This design was run with a modified .lib file in place of the original IHP SG13G2 PDK's. Gate delays, capacitances and power were changed (see the excerpt below), so these are not the results of the original IHP SG13G2. The PDK's .lef, .gds and wire RC files are unchanged.

==> src/rtl/matmul_seq_ctrl.sv <==
// -----------------------------------------------------------------------------
// matmul_seq_ctrl
//
// Byte-serial front end for the NxN matrix-multiply datapath. Operand bytes
// arrive on a valid/ready stream (A row-major, then B row-major). Once both
// operands are held, the datapath is launched, its result matrix is captured
// on dp_done, and the result is streamed out little-endian, BPE bytes per
// element, zero-filled above CW bits.
//
// Optional build macro: MATSEQ_TIMEOUT_EN
//   Adds a WAIT timeout of TIMEOUT cycles. On expiry the controller enters ERR,
//   raises the sticky err flag and streams an all-zero frame. Without the
//   macro WAIT has no bound and err is tied low.
//
// Ports:
//   clk, rst_n            clock, asynchronous active-low reset
//   soft_clr              synchronous abort back to LOAD (highest priority)
//   in_data/valid/ready   operand byte stream
//   dp_a, dp_b            packed operand matrices, element i at [i*DW +: DW]
//   dp_start              one-cycle datapath launch
//   dp_done, dp_c         datapath completion pulse and packed result
//   out_data/valid/ready  result byte stream
//   busy                  high in START/WAIT/UNLOAD
//   frame_done            pulse on the handshake of the last result byte
//   err                   sticky timeout flag
// -----------------------------------------------------------------------------
// state  | meaning
// -------+--------------------------------------------------------------
// LOAD   | accepting 2*N*N operand bytes
// START  | dp_start pulse, operands frozen
// WAIT   | waiting for dp_done (bounded only with MATSEQ_TIMEOUT_EN)
// UNLOAD | streaming captured result bytes
// ERR    | timeout: streaming an all-zero frame with err set
// -----------------------------------------------------------------------------
module matmul_seq_ctrl #(
    parameter int N       = 3,
    parameter int DW      = 8,
    parameter int CW      = 18,
    parameter int TIMEOUT = 15
) (
    input  logic                 clk,
    input  logic                 rst_n,
    input  logic                 soft_clr,
    input  logic [DW-1:0]        in_data,
    input  logic                 in_valid,
    output logic                 in_ready,
    output logic [N*N*DW-1:0]    dp_a,
    output logic [N*N*DW-1:0]    dp_b,
    output logic                 dp_start,
    input  logic                 dp_done,
    input  logic [N*N*CW-1:0]    dp_c,
    output logic [7:0]           out_data,
    output logic                 out_valid,
    input  logic                 out_ready,
    output logic                 busy,
    output logic                 frame_done,
    output logic                 err
);

    localparam int NE    = N * N;
    localparam int NB_IN = 2 * NE;
    localparam int BPE   = (CW + 7) / 8;
    localparam int LDW   = $clog2(NB_IN);
    localparam int ELW   = (NE > 1) ? $clog2(NE) : 1;
    localparam int BSW   = (BPE > 1) ? $clog2(BPE) : 1;

    if (TIMEOUT < 1) begin : g_bad_timeout
        $error("matmul_seq_ctrl: TIMEOUT must be at least 1");
    end

    typedef enum logic [2:0] {
        ST_LOAD   = 3'd0,
        ST_START  = 3'd1,
        ST_WAIT   = 3'd2,
        ST_UNLOAD = 3'd3,
        ST_ERR    = 3'd4
    } state_t;

    state_t state_q, state_d;

    logic [LDW-1:0]       ld_cnt;
    logic [ELW-1:0]       el_cnt;
    logic [BSW-1:0]       bsel;
    logic [NE*DW-1:0]     a_q;
    logic [NE*DW-1:0]     b_q;
    logic [NE*CW-1:0]     c_q;

    logic                 in_fire;
    logic                 out_fire;
    logic                 last_in;
    logic                 last_byte_of_elem;
    logic                 last_out;
    logic                 sending;
    logic [BPE*8-1:0]     elem_ext;
    logic [7:0]           res_byte;

    // Handshakes are derived from the state register directly so that the
    // output decode below does not feed back into itself.
    assign sending           = (state_q == ST_UNLOAD) || (state_q == ST_ERR);
    assign in_fire           = (state_q == ST_LOAD) && in_valid && !soft_clr;
    assign out_fire          = sending && out_ready && !soft_clr;
    assign last_in           = (ld_cnt == LDW'(NB_IN - 1));
    assign last_byte_of_elem = (bsel == BSW'(BPE - 1));
    assign last_out          = last_byte_of_elem && (el_cnt == ELW'(NE - 1));

    assign dp_a       = a_q;
    assign dp_b       = b_q;
    assign frame_done = out_fire && last_out;

`ifdef MATSEQ_TIMEOUT_EN
    localparam int TMW = $clog2(TIMEOUT + 1);
    logic [TMW-1:0] tmo_cnt;
    logic           err_q;
    logic           tmo_hit;

    // Loaded in START, so the bound counts WAIT cycles only.
    assign tmo_hit = (state_q == ST_WAIT) && !dp_done && (tmo_cnt == TMW'(1));
    assign err     = err_q;

    always_ff @(posedge clk or negedge rst_n) begin
        if (!rst_n) begin
            tmo_cnt <= '0;
            err_q   <= 1'b0;
        end else if (soft_clr) begin
            tmo_cnt <= '0;
            err_q   <= 1'b0;
        end else begin
            if (state_q == ST_START) begin
                tmo_cnt <= TMW'(TIMEOUT);
            end else if (state_q == ST_WAIT && tmo_cnt != '0) begin
                tmo_cnt <= tmo_cnt - TMW'(1);
            end
            if (tmo_hit) begin
                err_q <= 1'b1;
            end
        end
    end
`else
    assign err = 1'b0;
`endif

    always_ff @(posedge clk or negedge rst_n) begin
        if (!rst_n) begin
            state_q <= ST_LOAD;
        end else begin
            state_q <= state_d;
        end
    end

    always_comb begin
        state_d   = state_q;
        in_ready  = 1'b0;
        dp_start  = 1'b0;
        out_valid = 1'b0;
        busy      = 1'b0;
        case (state_q)
            ST_LOAD: begin
                in_ready = 1'b1;
                if (in_fire && last_in) begin
                    state_d = ST_START;
                end
            end
            ST_START: begin
                dp_start = 1'b1;
                busy     = 1'b1;
                state_d  = ST_WAIT;
            end
            ST_WAIT: begin
                busy = 1'b1;
                if (dp_done) begin
                    state_d = ST_UNLOAD;
                end
`ifdef MATSEQ_TIMEOUT_EN
                else if (tmo_hit) begin
                    state_d = ST_ERR;
                end
`endif
            end
            ST_UNLOAD: begin
                out_valid = 1'b1;
                busy      = 1'b1;
                if (out_fire && last_out) begin
                    state_d = ST_LOAD;
                end
            end
            ST_ERR: begin
                out_valid = 1'b1;
                if (out_fire && last_out) begin
                    state_d = ST_LOAD;
                end
            end
            default: begin
                state_d = ST_LOAD;
            end
        endcase
        if (soft_clr) begin
            state_d = ST_LOAD;
        end
    end

    // Operand capture and load byte counter. Operands only change in LOAD.
    always_ff @(posedge clk or negedge rst_n) begin
        if (!rst_n) begin
            ld_cnt <= '0;
            a_q    <= '0;
            b_q    <= '0;
        end else if (soft_clr) begin
            ld_cnt <= '0;
        end else if (in_fire) begin
            for (int i = 0; i < NE; i++) begin
                if (ld_cnt == LDW'(i)) begin
                    a_q[i*DW +: DW] <= in_data;
                end
                if (ld_cnt == LDW'(NE + i)) begin
                    b_q[i*DW +: DW] <= in_data;
                end
            end
            ld_cnt <= last_in ? '0 : ld_cnt + LDW'(1);
        end
    end

    // Result capture (WAIT only) and unload element/byte counters.
    always_ff @(posedge clk or negedge rst_n) begin
        if (!rst_n) begin
            c_q    <= '0;
            el_cnt <= '0;
            bsel   <= '0;
        end else if (soft_clr) begin
            el_cnt <= '0;
            bsel   <= '0;
        end else begin
            if (state_q == ST_WAIT && dp_done) begin
                c_q <= dp_c;
            end
            if (out_fire) begin
                if (last_byte_of_elem) begin
                    bsel   <= '0;
                    el_cnt <= last_out ? '0 : el_cnt + ELW'(1);
                end else begin
                    bsel <= bsel + BSW'(1);
                end
            end
        end
    end

    // Byte select of the current result element, zero-extended to BPE bytes.
    always_comb begin
        elem_ext = '0;
        res_byte = '0;
        for (int i = 0; i < NE; i++) begin
            if (el_cnt == ELW'(i)) begin
                elem_ext[CW-1:0] = c_q[i*CW +: CW];
            end
        end
        for (int k = 0; k < BPE; k++) begin
            if (bsel == BSW'(k)) begin
                res_byte = elem_ext[k*8 +: 8];
            end
        end
    end

    // ERR streams zeros; outside the unload states the bus idles at zero.
    assign out_data = (state_q == ST_UNLOAD) ? res_byte : 8'h00;

endmodule

==> config.mk <==
export PLATFORM = ihp-sg13g2
export DESIGN_NAME = matmul_seq_ctrl
export DESIGN_NICKNAME = d
export VERILOG_FILES = /design/src/rtl/matmul_seq_ctrl.sv
export SDC_FILE = /design/constraint.sdc
export NUM_CORES = 1
export LEC_CHECK = 0
export BUFFER_PORTS_ARGS = -buffer_cell sg13g2_buf_4
export CAP_MARGIN = 0
export CORE_ASPECT_RATIO = 1.2
export CORE_MARGIN = 22
export CORE_UTILIZATION = 40
export CTS_CLUSTER_DIAMETER = 200
export DETAILED_ROUTE_END_ITERATION = 10
export LIB_FILES = /design/modified/sg13g2_stdcell_typ_1p20V_25C.lib
export PLACE_DENSITY_LB_ADDON = 0.1
export SLEW_MARGIN = 20
export SYNTH_ARGS = -nofsm -noshare
export SYNTH_HDL_FRONTEND = slang
export SYNTH_SLANG_ARGS = --single-unit
==> constraint.sdc <==
create_clock -name clk -period 2.4 [get_ports clk]
set_input_delay 0.12 -clock clk [delete_from_list [all_inputs] [get_ports clk]]
set_output_delay 0.12 -clock clk [all_outputs]
set_load 0.005 [all_outputs]
==> ihp-sg13g2_excerpts/config.mk <==
# From ihp-sg13g2/config.mk (excerpt)
# A value set with ?= is a default, which the design's own settings replace.
export DONT_USE_CELLS += \
sg13g2_lgcp_1 \
sg13g2_sighold \
sg13g2_slgcp_1 \
sg13g2_dfrbp_2
export IO_PLACER_V ?= Metal2
export IO_PLACER_H ?= Metal3
export MIN_ROUTING_LAYER    ?= Metal2
export MAX_ROUTING_LAYER    ?= Metal5
==> ihp-sg13g2_excerpts/tech.lef <==
# From ihp-sg13g2/lef/sg13g2_tech.lef (excerpt)
LAYER Metal1
  TYPE ROUTING ;
  DIRECTION HORIZONTAL ;
  PITCH 0.42 ;
  WIDTH 0.16 ;
END Metal1
LAYER Metal2
  TYPE ROUTING ;
  DIRECTION VERTICAL ;
  PITCH 0.48 ;
  WIDTH 0.20 ;
END Metal2
LAYER Metal3
  TYPE ROUTING ;
  DIRECTION HORIZONTAL ;
  PITCH 0.42 ;
  WIDTH 0.20 ;
END Metal3
LAYER Metal4
  TYPE ROUTING ;
  DIRECTION VERTICAL ;
  PITCH 0.48 ;
  WIDTH 0.20 ;
END Metal4
LAYER Metal5
  TYPE ROUTING ;
  DIRECTION HORIZONTAL ;
  PITCH 0.42 ;
  WIDTH 0.20 ;
END Metal5
# From ihp-sg13g2/lef/sg13g2_stdcell.lef (excerpt)
SITE CoreSite
  CLASS CORE ;
  SIZE 0.48 BY 3.78 ;
END CoreSite
==> ihp-sg13g2_excerpts/setRC.tcl <==
# From ihp-sg13g2/setRC.tcl (excerpt)
# kohm/um and pF/um, for estimates until the routed wires are extracted.
set_layer_rc -layer Metal2 -resistance 2.53519E-03 -capacitance 1.69121E-04
set_layer_rc -layer Metal3 -resistance 1.54329E-03 -capacitance 1.82832E-04
set_layer_rc -layer Metal4 -resistance 6.31424E-04 -capacitance 1.66454E-04
set_layer_rc -layer Metal5 -resistance 6.84051E-04 -capacitance 8.57431E-05
set_wire_rc -signal -resistance 2.07259E-03 -capacitance 1.73072E-04
set_wire_rc -clock -resistance 2.48603E-03 -capacitance 1.44812E-04
==> ihp-sg13g2_excerpts/modified/cells.lib <==
/* modified .lib (not the original values) */
/* Excerpt of the modified library that the flow read. It holds, for a selection of cell families,
   the type with the most total area after synthesis of run 1. Some cells of the worst setup path
   after synthesis of run 1 are included. Some of that path's arcs have their delay table, with only
   the index points near the path's slews and loads. Where several tables fit an arc's edges, the
   slowest sets its delay; tables that set no delay on this path are left out. Further tables are
   examples, with their first few index points only. Other cells, attributes and tables are omitted.
   */
/* /design/modified/sg13g2_stdcell_typ_1p20V_25C.lib (modified) */
library (sg13g2_stdcell_typ_1p20V_25C) {
  delay_model : table_lookup;
  capacitive_load_unit (1,pf);
  leakage_power_unit : "1pW";
  time_unit : "1ns";
  voltage_unit : "1V";
  nom_voltage : 1.2;
  power_lut_template (POWER_7x7ds1) {
    variable_1 : input_transition_time;
    variable_2 : total_output_net_capacitance;
  }
  lu_table_template (TIMING_DELAY_7x7ds1) {
    variable_1 : input_net_transition;
    variable_2 : total_output_net_capacitance;
  }
  power_lut_template (passive_POWER_7x1ds1) {
    variable_1 : input_transition_time;
  }
  cell (sg13g2_a22oi_1) {
    area : 10.8486;
    cell_leakage_power : 59.712;
    pin (Y) {
      direction : "output";
      function : "!((A1*A2)+(B1*B2))";
      max_capacitance : 0.3;
      timing () {
        related_pin : "A1";
        timing_sense : negative_unate;
        timing_type : combinational;
        cell_rise (TIMING_DELAY_7x7ds1) {
          index_1 ("0.0186, 0.0966");
          index_2 ("0.001, 0.0234");
          values ( \
            "0.094091, 0.322857", \
            "0.142729, 0.380809" \
          );
        }
      }
    }
    pin (A1) {
      direction : "input";
      capacitance : 0.0022346;
      rise_capacitance : 0.00221801;
      fall_capacitance : 0.00225119;
    }
    pin (A2) {
      direction : "input";
      capacitance : 0.0022289;
      rise_capacitance : 0.00226588;
      fall_capacitance : 0.00219192;
    }
    pin (B1) {
      direction : "input";
      capacitance : 0.00218727;
      rise_capacitance : 0.00228604;
      fall_capacitance : 0.0020885;
    }
    pin (B2) {
      direction : "input";
      capacitance : 0.00217108;
      rise_capacitance : 0.00221673;
      fall_capacitance : 0.00212544;
    }
  }
  cell (sg13g2_and2_1) {
    area : 9.072;
    cell_leakage_power : 88.0704;
    pin (X) {
      direction : "output";
      function : "(A*B)";
      max_capacitance : 0.3;
      timing () {
        related_pin : "A";
        timing_sense : positive_unate;
        timing_type : combinational;
        cell_rise (TIMING_DELAY_7x7ds1) {
          index_1 ("0.0186, 0.0966, 0.174");
          index_2 ("0.001, 0.0234, 0.039");
          values ( \
            "0.0769051, 0.156695, 0.207391", \
            "0.114245, 0.195164, 0.245772", \
            "0.138749, 0.220626, 0.271496" \
          );
        }
      }
    }
    pin (A) {
      direction : "input";
      capacitance : 0.00231373;
      rise_capacitance : 0.00231538;
      fall_capacitance : 0.00231207;
    }
    pin (B) {
      direction : "input";
      capacitance : 0.00230787;
      rise_capacitance : 0.00235644;
      fall_capacitance : 0.00225929;
    }
  }
  cell (sg13g2_buf_2) {
    area : 9.072;
    cell_leakage_power : 128.897;
    pin (X) {
      direction : "output";
      function : "A";
      max_capacitance : 0.6;
    }
    pin (A) {
      direction : "input";
      capacitance : 0.00214779;
      rise_capacitance : 0.00218366;
      fall_capacitance : 0.00211193;
    }
  }
  cell (sg13g2_buf_4) {
    area : 14.5152;
    pin (X) {
      direction : "output";
      function : "A";
      max_capacitance : 1.2;
      timing () {
        related_pin : "A";
        timing_sense : positive_unate;
        timing_type : combinational;
        cell_rise (TIMING_DELAY_7x7ds1) {
          index_1 ("0.174, 0.3294");
          index_2 ("0.001, 0.0936, 0.156");
          values ( \
            "0.156276, 0.243467, 0.291454", \
            "0.204618, 0.297712, 0.344484" \
          );
        }
        cell_fall (TIMING_DELAY_7x7ds1) {
          index_1 ("0.0186, 0.0966");
          index_2 ("0.001, 0.0936, 0.156");
          values ( \
            "0.0686891, 0.139311, 0.178265", \
            "0.10983, 0.181561, 0.220688" \
          );
        }
      }
    }
    pin (A) {
      direction : "input";
      capacitance : 0.00303576;
      rise_capacitance : 0.00316454;
      fall_capacitance : 0.00290699;
    }
  }
  cell (sg13g2_dfrbpq_1) {
    area : 48.9888;
    cell_leakage_power : 219.522;
    pin (Q) {
      direction : "output";
      function : "IQ";
      max_capacitance : 0.3;
      timing () {
        related_pin : "CLK";
        timing_sense : non_unate;
        timing_type : rising_edge;
        cell_fall (TIMING_DELAY_7x7ds1) {
          index_1 ("0.0186, 0.0966, 0.174");
          index_2 ("0.001, 0.0234");
          values ( \
            "0.160456, 0.217483", \
            "0.19957, 0.256727", \
            "0.225864, 0.282991" \
          );
        }
      }
    }
    pin (CLK) {
      direction : "input";
      capacitance : 0.00249271;
      rise_capacitance : 0.00267242;
      fall_capacitance : 0.00228306;
      internal_power () {
        rise_power (passive_POWER_7x1ds1) {
          index_1 ("0.0186, 0.0966");
          values ( \
            "0.0150236, 0.0144983" \
          );
        }
      }
    }
    pin (D) {
      direction : "input";
      capacitance : 0.00127766;
      rise_capacitance : 0.00126858;
      fall_capacitance : 0.00128675;
    }
    pin (RESET_B) {
      direction : "input";
      capacitance : 0.00457799;
      rise_capacitance : 0.00458693;
      fall_capacitance : 0.00457054;
    }
    ff (IQ,IQN) {
      clear : "RESET_B'";
      clocked_on : "CLK";
      next_state : "D";
    }
  }
  cell (sg13g2_inv_1) {
    area : 5.4432;
    cell_leakage_power : 32.1316;
    pin (Y) {
      direction : "output";
      function : "!(A)";
      max_capacitance : 0.3;
      timing () {
        related_pin : "A";
        timing_sense : negative_unate;
        timing_type : combinational;
        cell_rise (TIMING_DELAY_7x7ds1) {
          index_1 ("0.0186, 0.0966, 0.174");
          index_2 ("0.001, 0.0234");
          values ( \
            "0.0382503, 0.157908", \
            "0.0740901, 0.236925", \
            "0.0919943, 0.299516" \
          );
        }
      }
    }
    pin (A) {
      direction : "input";
      capacitance : 0.00249468;
      rise_capacitance : 0.0025397;
      fall_capacitance : 0.00244967;
    }
  }
  cell (sg13g2_mux2_1) {
    area : 18.144;
    cell_leakage_power : 147.803;
    pin (X) {
      direction : "output";
      function : "(!S*A0)+(S*A1)";
      max_capacitance : 0.3;
      timing () {
        related_pin : "S";
        timing_sense : negative_unate;
        timing_type : combinational;
        when : "(A0 * !A1)";
        cell_fall (TIMING_DELAY_7x7ds1) {
          index_1 ("0.0186, 0.0966");
          index_2 ("0.001, 0.0234");
          values ( \
            "0.261967, 0.386853", \
            "0.325065, 0.449814" \
          );
        }
      }
      internal_power () {
        related_pin : "S";
        rise_power (POWER_7x7ds1) {
          index_1 ("0.0186, 0.0966");
          index_2 ("0.001, 0.0234, 0.039");
          values ( \
            "0.0102568, 0.0106868, 0.0107179", \
            "0.0101535, 0.0105618, 0.0106278" \
          );
        }
      }
    }
    pin (A0) {
      direction : "input";
      capacitance : 0.00208541;
      rise_capacitance : 0.00211726;
      fall_capacitance : 0.00205356;
    }
    pin (A1) {
      direction : "input";
      capacitance : 0.00216346;
      rise_capacitance : 0.00219518;
      fall_capacitance : 0.00213174;
    }
    pin (S) {
      direction : "input";
      capacitance : 0.00378773;
      rise_capacitance : 0.00382244;
      fall_capacitance : 0.00375302;
    }
  }
  cell (sg13g2_nand2_1) {
    area : 7.2576;
    pin (Y) {
      direction : "output";
      function : "!(A*B)";
      max_capacitance : 0.3;
      timing () {
        related_pin : "B";
        timing_sense : negative_unate;
        timing_type : combinational;
        cell_fall (TIMING_DELAY_7x7ds1) {
          index_1 ("0.0966, 0.174");
          index_2 ("0.001, 0.0234");
          values ( \
            "0.096108, 0.265747", \
            "0.119094, 0.316138" \
          );
        }
      }
    }
    pin (A) {
      direction : "input";
      capacitance : 0.00196243;
      rise_capacitance : 0.0019908;
      fall_capacitance : 0.00193407;
    }
    pin (B) {
      direction : "input";
      capacitance : 0.00202512;
      rise_capacitance : 0.0021053;
      fall_capacitance : 0.00194494;
    }
  }
  cell (sg13g2_nand3_1) {
    area : 9.072;
    cell_leakage_power : 44.4642;
    pin (Y) {
      direction : "output";
      function : "!(A*B*C)";
      max_capacitance : 0.3;
      internal_power () {
        related_pin : "C";
        rise_power (POWER_7x7ds1) {
          index_1 ("0.0186, 0.0966");
          index_2 ("0.001, 0.0234, 0.039");
          values ( \
            "0.00325972, 0.00327624, 0.00322133", \
            "0.00296545, 0.00312836, 0.00312032" \
          );
        }
      }
    }
    pin (A) {
      direction : "input";
      capacitance : 0.00195824;
      rise_capacitance : 0.0019827;
      fall_capacitance : 0.00193378;
    }
    pin (B) {
      direction : "input";
      capacitance : 0.00204645;
      rise_capacitance : 0.00211814;
      fall_capacitance : 0.00197477;
    }
    pin (C) {
      direction : "input";
      capacitance : 0.00202584;
      rise_capacitance : 0.00210817;
      fall_capacitance : 0.0019435;
    }
  }
  cell (sg13g2_nor2b_1) {
    area : 9.072;
    cell_leakage_power : 63.8264;
    pin (Y) {
      direction : "output";
      function : "!(A+!B_N)";
      max_capacitance : 0.3;
    }
    pin (A) {
      direction : "input";
      capacitance : 0.00210491;
      rise_capacitance : 0.00215811;
      fall_capacitance : 0.0020517;
    }
    pin (B_N) {
      direction : "input";
      capacitance : 0.00163147;
      rise_capacitance : 0.00165321;
      fall_capacitance : 0.00160973;
    }
  }
  cell (sg13g2_nor4_2) {
    area : 21.7728;
    pin (Y) {
      direction : "output";
      function : "!(A+B+C+D)";
      max_capacitance : 0.6;
      timing () {
        related_pin : "C";
        timing_sense : negative_unate;
        timing_type : combinational;
        cell_rise (TIMING_DELAY_7x7ds1) {
          index_1 ("0.0966, 0.174, 0.3294");
          index_2 ("0.001, 0.0468");
          values ( \
            "0.207297, 0.706732", \
            "0.235944, 0.750451", \
            "0.277033, 0.839036" \
          );
        }
      }
    }
    pin (A) {
      direction : "input";
      capacitance : 0.00414639;
      rise_capacitance : 0.00409849;
      fall_capacitance : 0.00419429;
    }
    pin (B) {
      direction : "input";
      capacitance : 0.00411636;
      rise_capacitance : 0.00410386;
      fall_capacitance : 0.00412884;
    }
    pin (C) {
      direction : "input";
      capacitance : 0.00408388;
      rise_capacitance : 0.00410411;
      fall_capacitance : 0.00406366;
    }
    pin (D) {
      direction : "input";
      capacitance : 0.00398446;
      rise_capacitance : 0.00411745;
      fall_capacitance : 0.00385147;
    }
  }
  cell (sg13g2_o21ai_1) {
    area : 9.072;
    cell_leakage_power : 103.845;
    pin (Y) {
      direction : "output";
      function : "!((A1+A2)*B1)";
      max_capacitance : 0.3;
      timing () {
        related_pin : "A1";
        timing_sense : negative_unate;
        timing_type : combinational;
        cell_rise (TIMING_DELAY_7x7ds1) {
          index_1 ("0.0186, 0.0966, 0.174");
          index_2 ("0.001, 0.0234");
          values ( \
            "0.0942465, 0.315314", \
            "0.134441, 0.361005", \
            "0.160576, 0.400109" \
          );
        }
      }
    }
    pin (A1) {
      direction : "input";
      capacitance : 0.00242752;
      rise_capacitance : 0.00249421;
      fall_capacitance : 0.00236082;
    }
    pin (A2) {
      direction : "input";
      capacitance : 0.00240523;
      rise_capacitance : 0.00253983;
      fall_capacitance : 0.00227064;
    }
    pin (B1) {
      direction : "input";
      capacitance : 0.00231093;
      rise_capacitance : 0.00237573;
      fall_capacitance : 0.00224614;
    }
  }
  cell (sg13g2_or2_1) {
    area : 9.072;
    cell_leakage_power : 73.5328;
    pin (X) {
      direction : "output";
      function : "(A+B)";
      max_capacitance : 0.3;
      timing () {
        related_pin : "A";
        timing_sense : positive_unate;
        timing_type : combinational;
        cell_rise (TIMING_DELAY_7x7ds1) {
          index_1 ("0.0186, 0.0966, 0.174");
          index_2 ("0.001, 0.0234");
          values ( \
            "0.10146, 0.220214", \
            "0.168355, 0.28805", \
            "0.211495, 0.332755" \
          );
        }
      }
    }
    pin (A) {
      direction : "input";
      capacitance : 0.001975;
      rise_capacitance : 0.00196744;
      fall_capacitance : 0.00198255;
    }
    pin (B) {
      direction : "input";
      capacitance : 0.0018377;
      rise_capacitance : 0.00187917;
      fall_capacitance : 0.00179622;
    }
  }
  cell (sg13g2_tielo) {
    area : 7.2576;
    cell_leakage_power : 26.6101;
    pin (L_LO) {
      direction : "output";
      function : "0";
    }
  }
  cell (sg13g2_xnor2_1) {
    area : 14.5152;
    cell_leakage_power : 111.017;
    pin (Y) {
      direction : "output";
      function : "!(A^B)";
      max_capacitance : 0.3;
      timing () {
        related_pin : "A";
        timing_sense : non_unate;
        timing_type : combinational;
        cell_rise (TIMING_DELAY_7x7ds1) {
          index_1 ("0.0186, 0.0966");
          index_2 ("0.001, 0.0234");
          values ( \
            "0.0576599, 0.1976", \
            "0.0868541, 0.231698" \
          );
        }
      }
    }
    pin (A) {
      direction : "input";
      capacitance : 0.00539692;
      rise_capacitance : 0.00542878;
      fall_capacitance : 0.00536506;
    }
    pin (B) {
      direction : "input";
      capacitance : 0.00488478;
      rise_capacitance : 0.00490523;
      fall_capacitance : 0.00486433;
    }
  }
}
Results with the modified .lib:
; Cells and area after synthesis of run 1, for the excerpt's cell types
[synth_cell_usage]
columns = lib_cell, count, area_um2
row1 = dfrbpq_1, 319, 15627.4
row2 = mux2_1, 342, 6205.2
row3 = nand3_1, 46, 417.3
row4 = buf_2, 36, 326.6
row5 = a22oi_1, 27, 292.9
row6 = nand2_1, 29, 210.5
row7 = buf_4, 14, 203.2
row8 = nor2b_1, 21, 190.5
row9 = o21ai_1, 18, 163.3
row10 = inv_1, 17, 92.5
row11 = and2_1, 8, 72.6
row12 = nor4_2, 2, 43.5
row13 = xnor2_1, 2, 29.0
row14 = or2_1, 2, 18.1
row15 = tielo, 1, 7.3
row16 = other types (22), 169, 1816.2
row17 = total, 1053, 25716.3

; Cell delays on the worst setup path before layout of run 1
; No wires, ideal clock.
[synth_launch]
kind = flip-flop to flip-flop
launch_clk_at_ns = 0.0000
[synth_path_arcs]
columns = lib_cell, arc, edges, in_slew_ns, output_load_pF, arc_delay_ns, t_out_ns
row1 = dfrbpq_1, CLK to Q, rise to fall, 0.0000, 0.0029, 0.1560, 0.1560
row2 = buf_4, A to X, fall to fall, 0.0208, 0.0225, 0.0862, 0.2422
row3 = nor3_2, A to Y, fall to rise, 0.0353, 0.0056, 0.1728, 0.4150
row4 = nand2_1, B to Y, rise to fall, 0.1378, 0.0075, 0.1618, 0.5768
row5 = nor4_2, C to Y, fall to rise, 0.1080, 0.0032, 0.2352, 0.8121
row6 = buf_4, A to X, rise to rise, 0.1794, 0.0306, 0.1859, 0.9979
row7 = mux2_1, S to X, rise to fall, 0.0590, 0.0013, 0.2962, 1.2941
[synth_path_end]
t_arrival_ns = 1.2941
required_ns = 2.2625
slack_ns = 0.9684

Results with the modified .lib:
==> reports/metrics.yaml, run 1 <==
die:
  io_pins: 334
  die_width_um: 275.5
  nWellTaps: 0
  die_y_um: 321.8
  coreArea_mm2: 0.06384
  rows: 73
  start_util: 0.4028
  dieArea_mm2: 0.08864
yosys:
  avgSynthCellArea_um2: 24.42
  ys.flop_type: "dfrbpq_1"
  syn_nets: 1229
  ys_types: 37
  synth_seq_cells: 319
  syn-cell-area_mm2: 0.02572
  synth_cells: 1053
  seq_area_frac_synth: 0.6077
  synth_warnings: 1
power:
  p_sw_w: 0.001861
  swShare: 0.1152
  power_frac_comb: 0.060
  intPower_w: 0.01429
  fin_total_pwr_w: 0.01615
  power_density_mw_per_mm2: 483.6
  vdd_drop_max_mv: 5.178
  p_leak_nw: 1069
  clock_power_share: 0.258
  p_seq_frac: 0.681
critical_path:
  cp.required_ns: 2.28
  end_kind: "primary output"
  cp_max_fo: 8
  arrival_ns: 2.21
  worstSetupPathType: "flop to primary output"
  worstSetupStartpointType: "flop"
finish:
  finalNetCount: 1713
  fillerInstances: 3350
  syn2layout_area_growth_pct: 29.85
  drive_gt1_frac: 0.3092
  finalNonFillerCells: 1536
  diodes: 0
  multiInputGateArea_mm2: 0.009148
  regArea_mm2: 0.01563
clock_network:
  clk_pin_slew_worst_paths_ns: 0.03
  cts.sinks: 319
  cts_root_buf: "buf_8"
  cts_made_buffers: 49
  hold_buffers: 0
  clock_latency_ns: 0.33
  cts.path.max_buffers: 3
  cts_tree: "built"
  cts-htree-levels: 3
drt:
  firstDrtPassIters: 5
  antenna_left: 0
  drt_iter0_drc: 416
  route.detailed.drc: 0
  avgRoutedWirePerCell_um: 41.22
  dr_total_vias: 9701
  drt-total-wl_um: 63310
  avgViaCountPerCell: 6.316
global_routing:
  grt_pass1_vias: 10500
  grt_pass1_wl_um: 90080
  overflow: 0
  grt_max_degree: 9
  global_route.usage.total: 0.09323
  antenna_found_initial: 0
timing:
  setup_viol: 0
  drv_fanout: 0
  finalCritPeriodShare: 0.9704
  slew_violations: 0
  max_clock_freq_mhz: 429.4
  rsz0062_at_grt: "true"
  tightest_slew_ns: 0.6629
  hold_viol: 0
  setup_ws_ns: 0.07113
  relSlewSlack: 0.7356
  min_period_ns: 2.329
  finalClockSkew_ns: 0.009297
status:
  status: "completed"
place:
  dpl.cell_count: 1465
  gp_congestion: 0.5707
  portBuffers: 332
  dp_hpwl_um: 52350
  pre_cts_ws_ns: 0.1280
min_path:
  hold_path.class: "input port to flop"
flow_run:
  maxCapViolations: 0
-- cell families (layout without fill, tap and decap cells) --
logic type / after synthesis / after routing / share of synthesized area
xor+xnor: 4 / 4 / 0.002258
compound gates: 72 / 72 / 0.02896
mux: 346 / 346 / 0.2472
simple gates: 198 / 198 / 0.07218
flops: 319 / 319 / 0.6077
other cells: 1 / 1 / 0.0002822
buf+inv: 113 / 596 / 0.04142
-- cells in the final DEF (no fill, tap or decap), types with 8 or more instances in the layout --
cell type and n:
a21oi_1 15, a22oi_1 27, buf_1 153, buf_16 40
buf_2 32, buf_4 335, buf_8 18, dfrbpq_1 316
inv_1 17, mux2_1 340, nand2_1 29, nand3_1 46
nand3b_1 10, nand4_1 8, nor2_1 20, nor2_2 12
nor2b_1 17, nor2b_2 8, nor3_1 8, o21ai_1 18
-- worst paths after layout --
kind,startpoint,to,slack (ns),cells after the start
hold reg to reg,c_q[67],c_q[67],0.41,1
min in group asynchronous,rst_n,c_q[88],0.19,2
setup reg to reg,state_q[0],dp_b[16],0.21,5
setup / recovery,el_cnt[1],out_data[7],0.07,10
max in group asynchronous,rst_n,dp_a[3],1.42,5
hold / removal,dp_c[14],c_q[14],0.08,2
-- worst max-delay path, cell delays in order, from the launching register on --
cell	delay, ns
dfrbpq_2	0.23
buf_8	0.11
buf_4	0.09
buf_8	0.09
mux2_1	0.25
a22oi_1	0.14
o21ai_1	0.10
nand2_1	0.10
a221oi_1	0.50
buf_1	0.19
buf_8	0.09
-- flip-flops by register name, summed over array words and instances, names as in the netlist --
| name | flops |
|---|---|
| bsel | 2 |
| c_q | 162 |
| dp_a | 72 |
| dp_b | 72 |
| el_cnt | 4 |
| ld_cnt | 5 |
| state_q | 2 |
-- Yosys cell counts, types with 2 or more instances --
| library cell | n | share of area |
|---|---|---|
| nand2_2 | 4 | 0.0017 |
| nand3b_1 | 10 | 0.0049 |
| or2_1 | 2 | 0.00071 |
| and3_1 | 3 | 0.0015 |
| buf_2 | 36 | 0.013 |
| nor4_2 | 2 | 0.0017 |
| nor4_1 | 6 | 0.0025 |
| nor3_2 | 2 | 0.0013 |
| a22oi_1 | 27 | 0.011 |
| mux4_1 | 4 | 0.0059 |
| a221oi_1 | 6 | 0.0034 |
| nand4_1 | 8 | 0.0034 |
| nand2_1 | 29 | 0.0082 |
| nor2b_1 | 21 | 0.0074 |
| buf_8 | 2 | 0.0018 |
| nor2_2 | 6 | 0.0025 |
| and2_1 | 8 | 0.0028 |
| nor3_1 | 10 | 0.0035 |
| a21o_1 | 3 | 0.0015 |
| nor2_1 | 26 | 0.0073 |
| buf_4 | 14 | 0.0079 |
| mux2_1 | 342 | 0.24 |
| dfrbpq_1 | 319 | 0.61 |
| o21ai_1 | 18 | 0.0063 |
| buf_16 | 2 | 0.0035 |
| nand2b_1 | 8 | 0.0028 |
| a21oi_1 | 18 | 0.0063 |
| nor2b_2 | 4 | 0.0020 |
| xor2_1 | 2 | 0.0011 |
| nand3_1 | 46 | 0.016 |
| inv_1 | 17 | 0.0036 |
| buf_1 | 42 | 0.012 |
| xnor2_1 | 2 | 0.0011 |
-- per-stage QoR --
step                hold slack (ns)  utilization  area (um^2)  setup TNS [ns]
floorplan                    0.2209            -        25720               0
finish                      0.07881       0.5231        33390               0
global placement             0.3694       0.4836        30870               0
detailed placement           0.3683       0.4836        30870               0
global route                0.02867       0.5231        33390         -0.2046
CTS                         0.04267       0.5176        33040        -0.03034
-- final cells by class --
class,instances,area share
Sequential cell,319,0.4681
Multi-Input combinational cell,620,0.2739
Timing Repair Buffer,529,0.1939
Clock buffer,49,0.06069
Inverter,17,0.002934
Tie cell,1,0.0002173
Clock inverter,1,0.0001630
-- power groups by stage --
stage / sequential, W / clock [W] / combinational, W
floorplan: 0.0110 / 0 / 0.000433
global placement: 0.0111 / 0 / 0.000977
detailed placement: 0.0111 / 0 / 0.000981
CTS: 0.0110 / 0.00422 / 0.000986
global route: 0.0110 / 0.00440 / 0.00106
finish: 0.0110 / 0.00417 / 0.000974
-- metal layers --
| layer | up-vias | wire [um] | GRT usage |
|---|---|---|---|
| Metal1 | 4971 | - | - |
| Metal2 | 4530 | 33100 | 0.2302 |
| Metal3 | 198 | 28530 | 0.1493 |
| Metal4 | 2 | 1633 | 0.002302 |
| Metal5 | - | 42 | 0 |
-- timing repair --
item,in CTS,in global routing
gates cloned,0,0
pin swaps,9,22
gates resized for setup,30,46
setup buffers,2,20
setup endpoints to repair,7,8
(Power assumes the default switching activity.)
==> run 2, diff against run 1 <==
--- a/config.mk
+++ b/config.mk
@@ -9,7 +9,7 @@
 export CAP_MARGIN = 0
 export CORE_ASPECT_RATIO = 1.2
 export CORE_MARGIN = 22
-export CORE_UTILIZATION = 40
+export CORE_UTILIZATION = 45
 export CTS_CLUSTER_DIAMETER = 200
 export DETAILED_ROUTE_END_ITERATION = 10
 export LIB_FILES = /design/modified/sg13g2_stdcell_typ_1p20V_25C.lib
Results with the modified .lib:
==> reports/metrics.yaml, run 2 (synthesized netlist as in run 1, its figures left out) <==
die:
  io_pins: 334  # unchanged
  start_util: 0.4525  # +0.04964
  coreArea_mm2: 0.05684  # -11%
  die_y_um: 305.9  # -4.9%
  die_width_um: 262.2  # -4.8%
  rows: 69  # -5.5%
  dieArea_mm2: 0.08021  # -9.5%
  nWellTaps: 0  # unchanged
global_routing:
  grt_max_degree: 9  # unchanged
  grt_pass1_wl_um: 88420  # -1.8%
  global_route.usage.total: 0.1002  # +0.007015
  grt_pass1_vias: 10580  # +0.70%
  antenna_found_initial: 0  # unchanged
  overflow: 0  # unchanged
finish:
  diodes: 0  # unchanged
  finalNonFillerCells: 1528  # -0.52%
  syn2layout_area_growth_pct: 29.70
  drive_gt1_frac: 0.3115  # +0.002274
  final_common_cell: "mux2_1"
  final_cell_area_mm2: 0.03335  # -0.12%
  largest_reg_flops: 162  # unchanged
  regMostFlops: "c_q"
  finalNetCount: 1705  # -0.47%
  layout_common_cells: "mux2_1 (340), buf_4 (335), dfrbpq_1 (315)"
power:
  vdd_drop_max_mv: 6.241  # +21%
  p_leak_nw: 874.9  # -18%
  p_seq_frac: 0.681  # about the same
  power_frac_comb: 0.061  # about the same
  clock_power_share: 0.258  # about the same
  power_density_mw_per_mm2: 484.0  # about the same
  intPower_w: 0.01429  # about the same
  swShare: 0.1149  # -0.0003076
  p_sw_w: 0.001855  # -0.29%
timing:
  drv_fanout: 0  # unchanged
  slew_violations: 0  # unchanged
  tightest_slew_ns: 0.5850  # -0.07791 ns
  finalCritPeriodShare: 0.9623  # -0.008027
  hold_viol: 0  # unchanged
  rsz0062_at_grt: "true"
  max_clock_freq_mhz: 433.0  # +0.83%
  relSlewSlack: 0.7667  # +0.03107
  min_period_ns: 2.310  # -0.01926 ns
  setup_viol: 0  # unchanged
  finalClockSkew_ns: 0.01549  # +0.006195 ns
critical_path:
  worstSetupPathType: "flop to primary output"
  max_stage_delay_ns: 0.35  # -0.15 ns
  worstSetupStartpointType: "flop"
  path_cells: "buf_1 > nor2b_1 > buf_1 > nand3b_1 > a21oi_2 > nor4_1 > o21ai_1 > buf_4"
  regToRegSetupSlack_ns: 0.48  # +0.27 ns
  cp.required_ns: 2.28  # about the same
  cp_max_fo: 8  # unchanged
  end_kind: "primary output"
  crit_path_frequent_cell: "buf_1"
  crit_path_top_delay_cell: "o21ai_1"
  arrival_ns: 2.19  # -0.02 ns
place:
  dp_hpwl_um: 50440  # -3.6%
  gp_congestion: 0.5810  # +1.8%
  placed_cell_area_mm2: 0.03082  # -0.15%
  portBuffers: 332  # unchanged
  dpl.cell_count: 1459  # -0.41%
clock_network:
  cts-htree-levels: 3  # unchanged
  clk_pin_slew_worst_paths_ns: 0.03  # about the same
  clock_latency_ns: 0.33  # about the same
  cts_root_buf: "buf_8"
  cts_made_buffers: 49  # unchanged
  cts.path.max_buffers: 3  # unchanged
  cts.sinks: 319  # unchanged
  cts_tree: "built"
drt:
  drt-total-wl_um: 61700  # -2.5%
  route.detailed.drc: 0  # unchanged
  avgRoutedWirePerCell_um: 40.38  # -2.0%
  avgViaCountPerCell: 6.372  # +0.90%
  firstDrtPassIters: 5  # unchanged
  dr_total_vias: 9737  # +0.37%
  antenna_left: 0  # unchanged
  drt_iter0_drc: 520  # +25%
status:
  status: "completed"
flow_run:
  maxCapViolations: 0  # unchanged
min_path:
  hold_path.class: "input port to flop"
==> run 2: cell count changes in the layout (fill, tap and decap cells not counted), sizes merged <==
cell | previous run | this run
buf | 578 | 569
dlygate4sd3 | 0 | 1
==> run 2: metal layers <==
| metal | vias up | wire (um) | GRT usage |
|---|---|---|---|
| Metal4 | 2 | 1931 | 0.002872 |
| Metal2 | 4565 | 31380 | 0.2436 |
| Metal5 | - | 16 | 0 |
| Metal3 | 213 | 28370 | 0.1629 |
| Metal1 | 4957 | - | - |
==> run 2: per-stage QoR <==
step                hold WS [ns]  setup TNS (ns)  utilization  worst slack, ns  power [W]
global placement          0.3345               0       0.5423          0.04152    0.01207
CTS                      0.04468               0       0.5808         0.001611    0.01620
floorplan                 0.2209               0            -           0.9684    0.01142
global route             0.03379        -0.02513       0.5868         -0.01239    0.01649
finish                   0.07687               0       0.5868          0.09039    0.01614
detailed placement        0.3445               0       0.5423           0.1148    0.01207
==> run 2: cell type report <==
class | instances | area, um^2
multi-input combinational | 620 | 9166
inverter | 17 | 96.16
clock inverter | 1 | 5.443
sequential | 319 | 15630
tie | 1 | 7.258
timing repair buffer | 521 | 6418
clock buffer | 49 | 2027
fill | 2734 | 23480
==> run 2: power by group through the flow <==
stage / registers (W) / logic, W / clock network, W
global placement: 0.0111 / 0.000981 / 0
floorplan: 0.0110 / 0.000433 / 0
global route: 0.0110 / 0.00107 / 0.00438
CTS: 0.0110 / 0.000995 / 0.00420
finish: 0.0110 / 0.000983 / 0.00417
detailed placement: 0.0111 / 0.000987 / 0
==> run 2: critical path, delay by kind of cell, from the launching register on <==
kind / cells / cell delay (ns)
compound gates: 2 / 0.56
buf+inv: 3 / 0.55
flops: 1 / 0.23
simple gates: 3 / 0.53
==> run 2: final timing paths <==
check,start,end,cells past startpoint
max,el_cnt[0],out_data[1],8
min,dp_c[99],c_q[99],2
max reg2reg,ld_cnt[2],dp_a[41],4
min reg2reg,c_q[1],c_q[1],1
max in group asynchronous,rst_n,c_q[30],5
min in group asynchronous,rst_n,c_q[65],2
==> run 2: what timing repair did <==
action / 4_1_cts / 5_1_grt
setup endpoints to repair: 8 / 32
setup buffers: 1 / 17
gates cloned: 0 / 0
hold buffers: 1 / 0
hold endpoints to repair: 3 / 0
pin swaps: 10 / 38
gates resized for setup: 26 / 47
==> run 3, diff against run 2 <==
--- a/config.mk
+++ b/config.mk
@@ -7,9 +7,12 @@
 export LEC_CHECK = 0
 export BUFFER_PORTS_ARGS = -buffer_cell sg13g2_buf_4
 export CAP_MARGIN = 0
+export CELL_PAD_IN_SITES_DETAIL_PLACEMENT = 1
+export CELL_PAD_IN_SITES_GLOBAL_PLACEMENT = 1
 export CORE_ASPECT_RATIO = 1.2
 export CORE_MARGIN = 22
 export CORE_UTILIZATION = 45
+export CTS_BUF_LIST = sg13g2_buf_8
 export CTS_CLUSTER_DIAMETER = 200
 export DETAILED_ROUTE_END_ITERATION = 10
 export LIB_FILES = /design/modified/sg13g2_stdcell_typ_1p20V_25C.lib
Results with the modified .lib:
==> reports/metrics.yaml, run 3 (synthesized netlist as in run 1, its figures left out) <==
status:
  status: "completed"
timing:
  tightest_slew_ns: 0.5767  # -0.008362 ns
  rsz0062_at_grt: "true"
  hold_viol: 0  # unchanged
  setup_ws_ns: 0.05466  # -0.03574 ns
  fin_setup_tns_ns: 0  # unchanged
  setup_viol: 0  # unchanged
  finalCritPeriodShare: 0.9772  # +0.01489
  min_period_ns: 2.345  # +0.03574 ns
  max_clock_freq_mhz: 426.4  # -1.5%
  relSlewSlack: 0.7700  # +0.003335
  slew_violations: 0  # unchanged
  hold_slack_ns: 0.08390  # +0.007031 ns
  drv_fanout: 0  # unchanged
  finalClockSkew_ns: 0.02406  # +0.008565 ns
critical_path:
  cp_max_fo: 8  # unchanged
  regToRegSetupSlack_ns: 0.37  # -0.11 ns
  worstSetupPathType: "flop to primary output"
  worst_r2r_endpoint: "c_q[133]"
  max_stage_delay_ns: 0.40  # +0.05 ns
  crit_path_top_delay_cell: "a221oi_1"
  worstSetupStartpointType: "flop"
  cp_num_buf_inv: 3  # unchanged
  arrival_ns: 2.23  # +0.04 ns
  r2r_cells: 6  # +2
  path_cells: "buf_2 > mux2_1 > a22oi_1 > o21ai_1 > nand2_2 > a221oi_1 > buf_1 > buf_4"
  cp.required_ns: 2.28  # about the same
  reg2reg_from: "state_q[0]"
  end_kind: "primary output"
  crit_family: "compound AO/OA/AOI/OAI gates"
clock_network:
  cts-htree-levels: 3  # unchanged
  hold_buffers: 0  # -1
  cts_made_buffers: 49  # unchanged
  cts_root_buf: "buf_8"
  cts_tree: "built"
  clk_pin_slew_worst_paths_ns: 0.05  # +0.02 ns
  clock_latency_ns: 0.33  # about the same
  cts.path.max_buffers: 3  # unchanged
  cts.sinks: 319  # unchanged
finish:
  diodes: 0  # unchanged
  fillerInstances: 3240  # +19%
  finalNonFillerCells: 1528  # unchanged
  layout_common_cells: "buf_4 (339), mux2_1 (338), dfrbpq_1 (315)"
  largest_reg_flops: 162  # unchanged
  syn2layout_area_growth_pct: 26.20
  final_common_cell: "buf_4"
  regMostFlops: "c_q"
  drive_gt1_frac: 0.3082  # -0.003272
  finalNetCount: 1705  # unchanged
place:
  dp_hpwl_um: 53740  # +6.5%
  dpl.cell_count: 1462  # +0.21%
  pre_cts_ws_ns: 0.03554  # -0.07926 ns
  gp_congestion: 0.5858  # +0.83%
  portBuffers: 332  # unchanged
drt:
  dr_total_vias: 9946  # +2.1%
  avgViaCountPerCell: 6.509  # +2.1%
  firstDrtPassIters: 5  # unchanged
  wl_metal2_um: 34870  # +11%
  wl_metal4_um: 1850  # -4.2%
  wl_metal3_um: 29540  # +4.1%
  drt-total-wl_um: 66300  # +7.5%
  route.detailed.drc: 0  # unchanged
  avgRoutedWirePerCell_um: 43.39  # +7.5%
  drt_iter0_drc: 551  # +6.0%
  antenna_left: 0  # unchanged
power:
  power_frac_comb: 0.067  # +0.006
  power_density_mw_per_mm2: 455.1  # -6.0%
  p_leak_nw: 824.3  # -5.8%
  p_seq_frac: 0.745  # +0.064
  intPower_w: 0.01303  # -8.8%
  vdd_drop_max_mv: 7.340  # +18%
  clock_power_share: 0.188  # -0.070
  swShare: 0.1179  # +0.003026
  p_sw_w: 0.001742  # -6.1%
global_routing:
  global_route.usage.total: 0.1061  # +0.005874
  overflow: 0  # unchanged
  grt_pass1_vias: 10840  # +2.5%
  antenna_found_initial: 0  # unchanged
  grt_pass1_wl_um: 93150  # +5.3%
  grt_max_degree: 9  # unchanged
die:
  coreArea_mm2: 0.05684  # unchanged
  die_width_um: 262.2  # unchanged
  start_util: 0.4525  # unchanged
  nWellTaps: 0  # unchanged
  io_pins: 334  # unchanged
  rows: 69  # unchanged
  die_y_um: 305.9  # unchanged
  dieArea_mm2: 0.08021  # unchanged
flow_run:
  maxCapViolations: 0  # unchanged
min_path:
  hold_path.class: "input port to asynchronous set/reset pin"
==> run 3: cell count changes in the layout (fill, tap and decap cells not counted), sizes merged <==
cell | previous run | this run
buf | 569 | 570
dlygate4sd3 | 1 | 0
==> run 3: what timing repair did <==
| action | 4_1_cts | 5_1_grt |
|---|---|---|
| pin swaps | 12 | 29 |
| resized for setup | 32 | 47 |
| setup buffers | 0 | 16 |
| endpoints found under the setup margin | 8 | 8 |
==> run 3: through the flow <==
stage | area [um^2] | power, W | util
3_3_place_gp | 30840 | 0.01208 | 0.5426
6_report | 32450 | 0.01477 | 0.5710
4_1_cts | 32130 | 0.01480 | 0.5652
3_5_place_dp | 30840 | 0.01210 | 0.5426
2_1_floorplan | 25720 | 0.01142 | -
5_1_grt | 32450 | 0.01508 | 0.5710
==> run 3: how the worst max path moves through the flow <==
stage          startpoint     endpoint  cells past startpoint
3_3_place_gp    el_cnt[2]  out_data[5]                      8
6_report        el_cnt[1]  out_data[7]                      8
3_5_place_dp    el_cnt[0]  out_data[3]                      9
4_1_cts         el_cnt[1]  out_data[1]                      8
5_1_grt         el_cnt[2]  out_data[7]                      9
2_1_floorplan   ld_cnt[1]     dp_b[56]                      6
==> run 3: metal layers <==
metal / share of wire / vias to the layer above / global-route usage
Metal1: - / 4958 / -
Metal2: 0.53 / 4794 / 0.2638
Metal3: 0.45 / 190 / 0.1680
Metal4: 0.028 / 4 / 0.002764
Metal5: 0.00059 / - / 0
==> run 3: final cells by class <==
type | count | area, um^2 | area share
Clock buffer | 49 | 1156 | 0.03561
Clock inverter | 1 | 5.443 | 0.0001677
Inverter | 17 | 97.98 | 0.003019
Multi-Input combinational cell | 620 | 9165 | 0.2824
Sequential cell | 319 | 15630 | 0.4817
Tie cell | 1 | 7.258 | 0.0002236
Timing Repair Buffer | 521 | 6389 | 0.1968
==> run 3: power groups by stage <==
stage	logic, W	registers, W	clock network, W
2_1_floorplan	0.000433	0.0110	0
3_3_place_gp	0.000968	0.0111	0
3_5_place_dp	0.000986	0.0111	0
4_1_cts	0.000997	0.0110	0.00280
5_1_grt	0.00106	0.0110	0.00298
6_report	0.000984	0.0110	0.00278
==> run 3: worst register-to-register path, delay by kind of cell (launching register included) <==
kind                   cells  stage delay, ns
buffers and inverters      3            0.59
flip-flops                 1            0.23
multiplexers               1            0.33
AND/OR/NAND/NOR            2            0.75
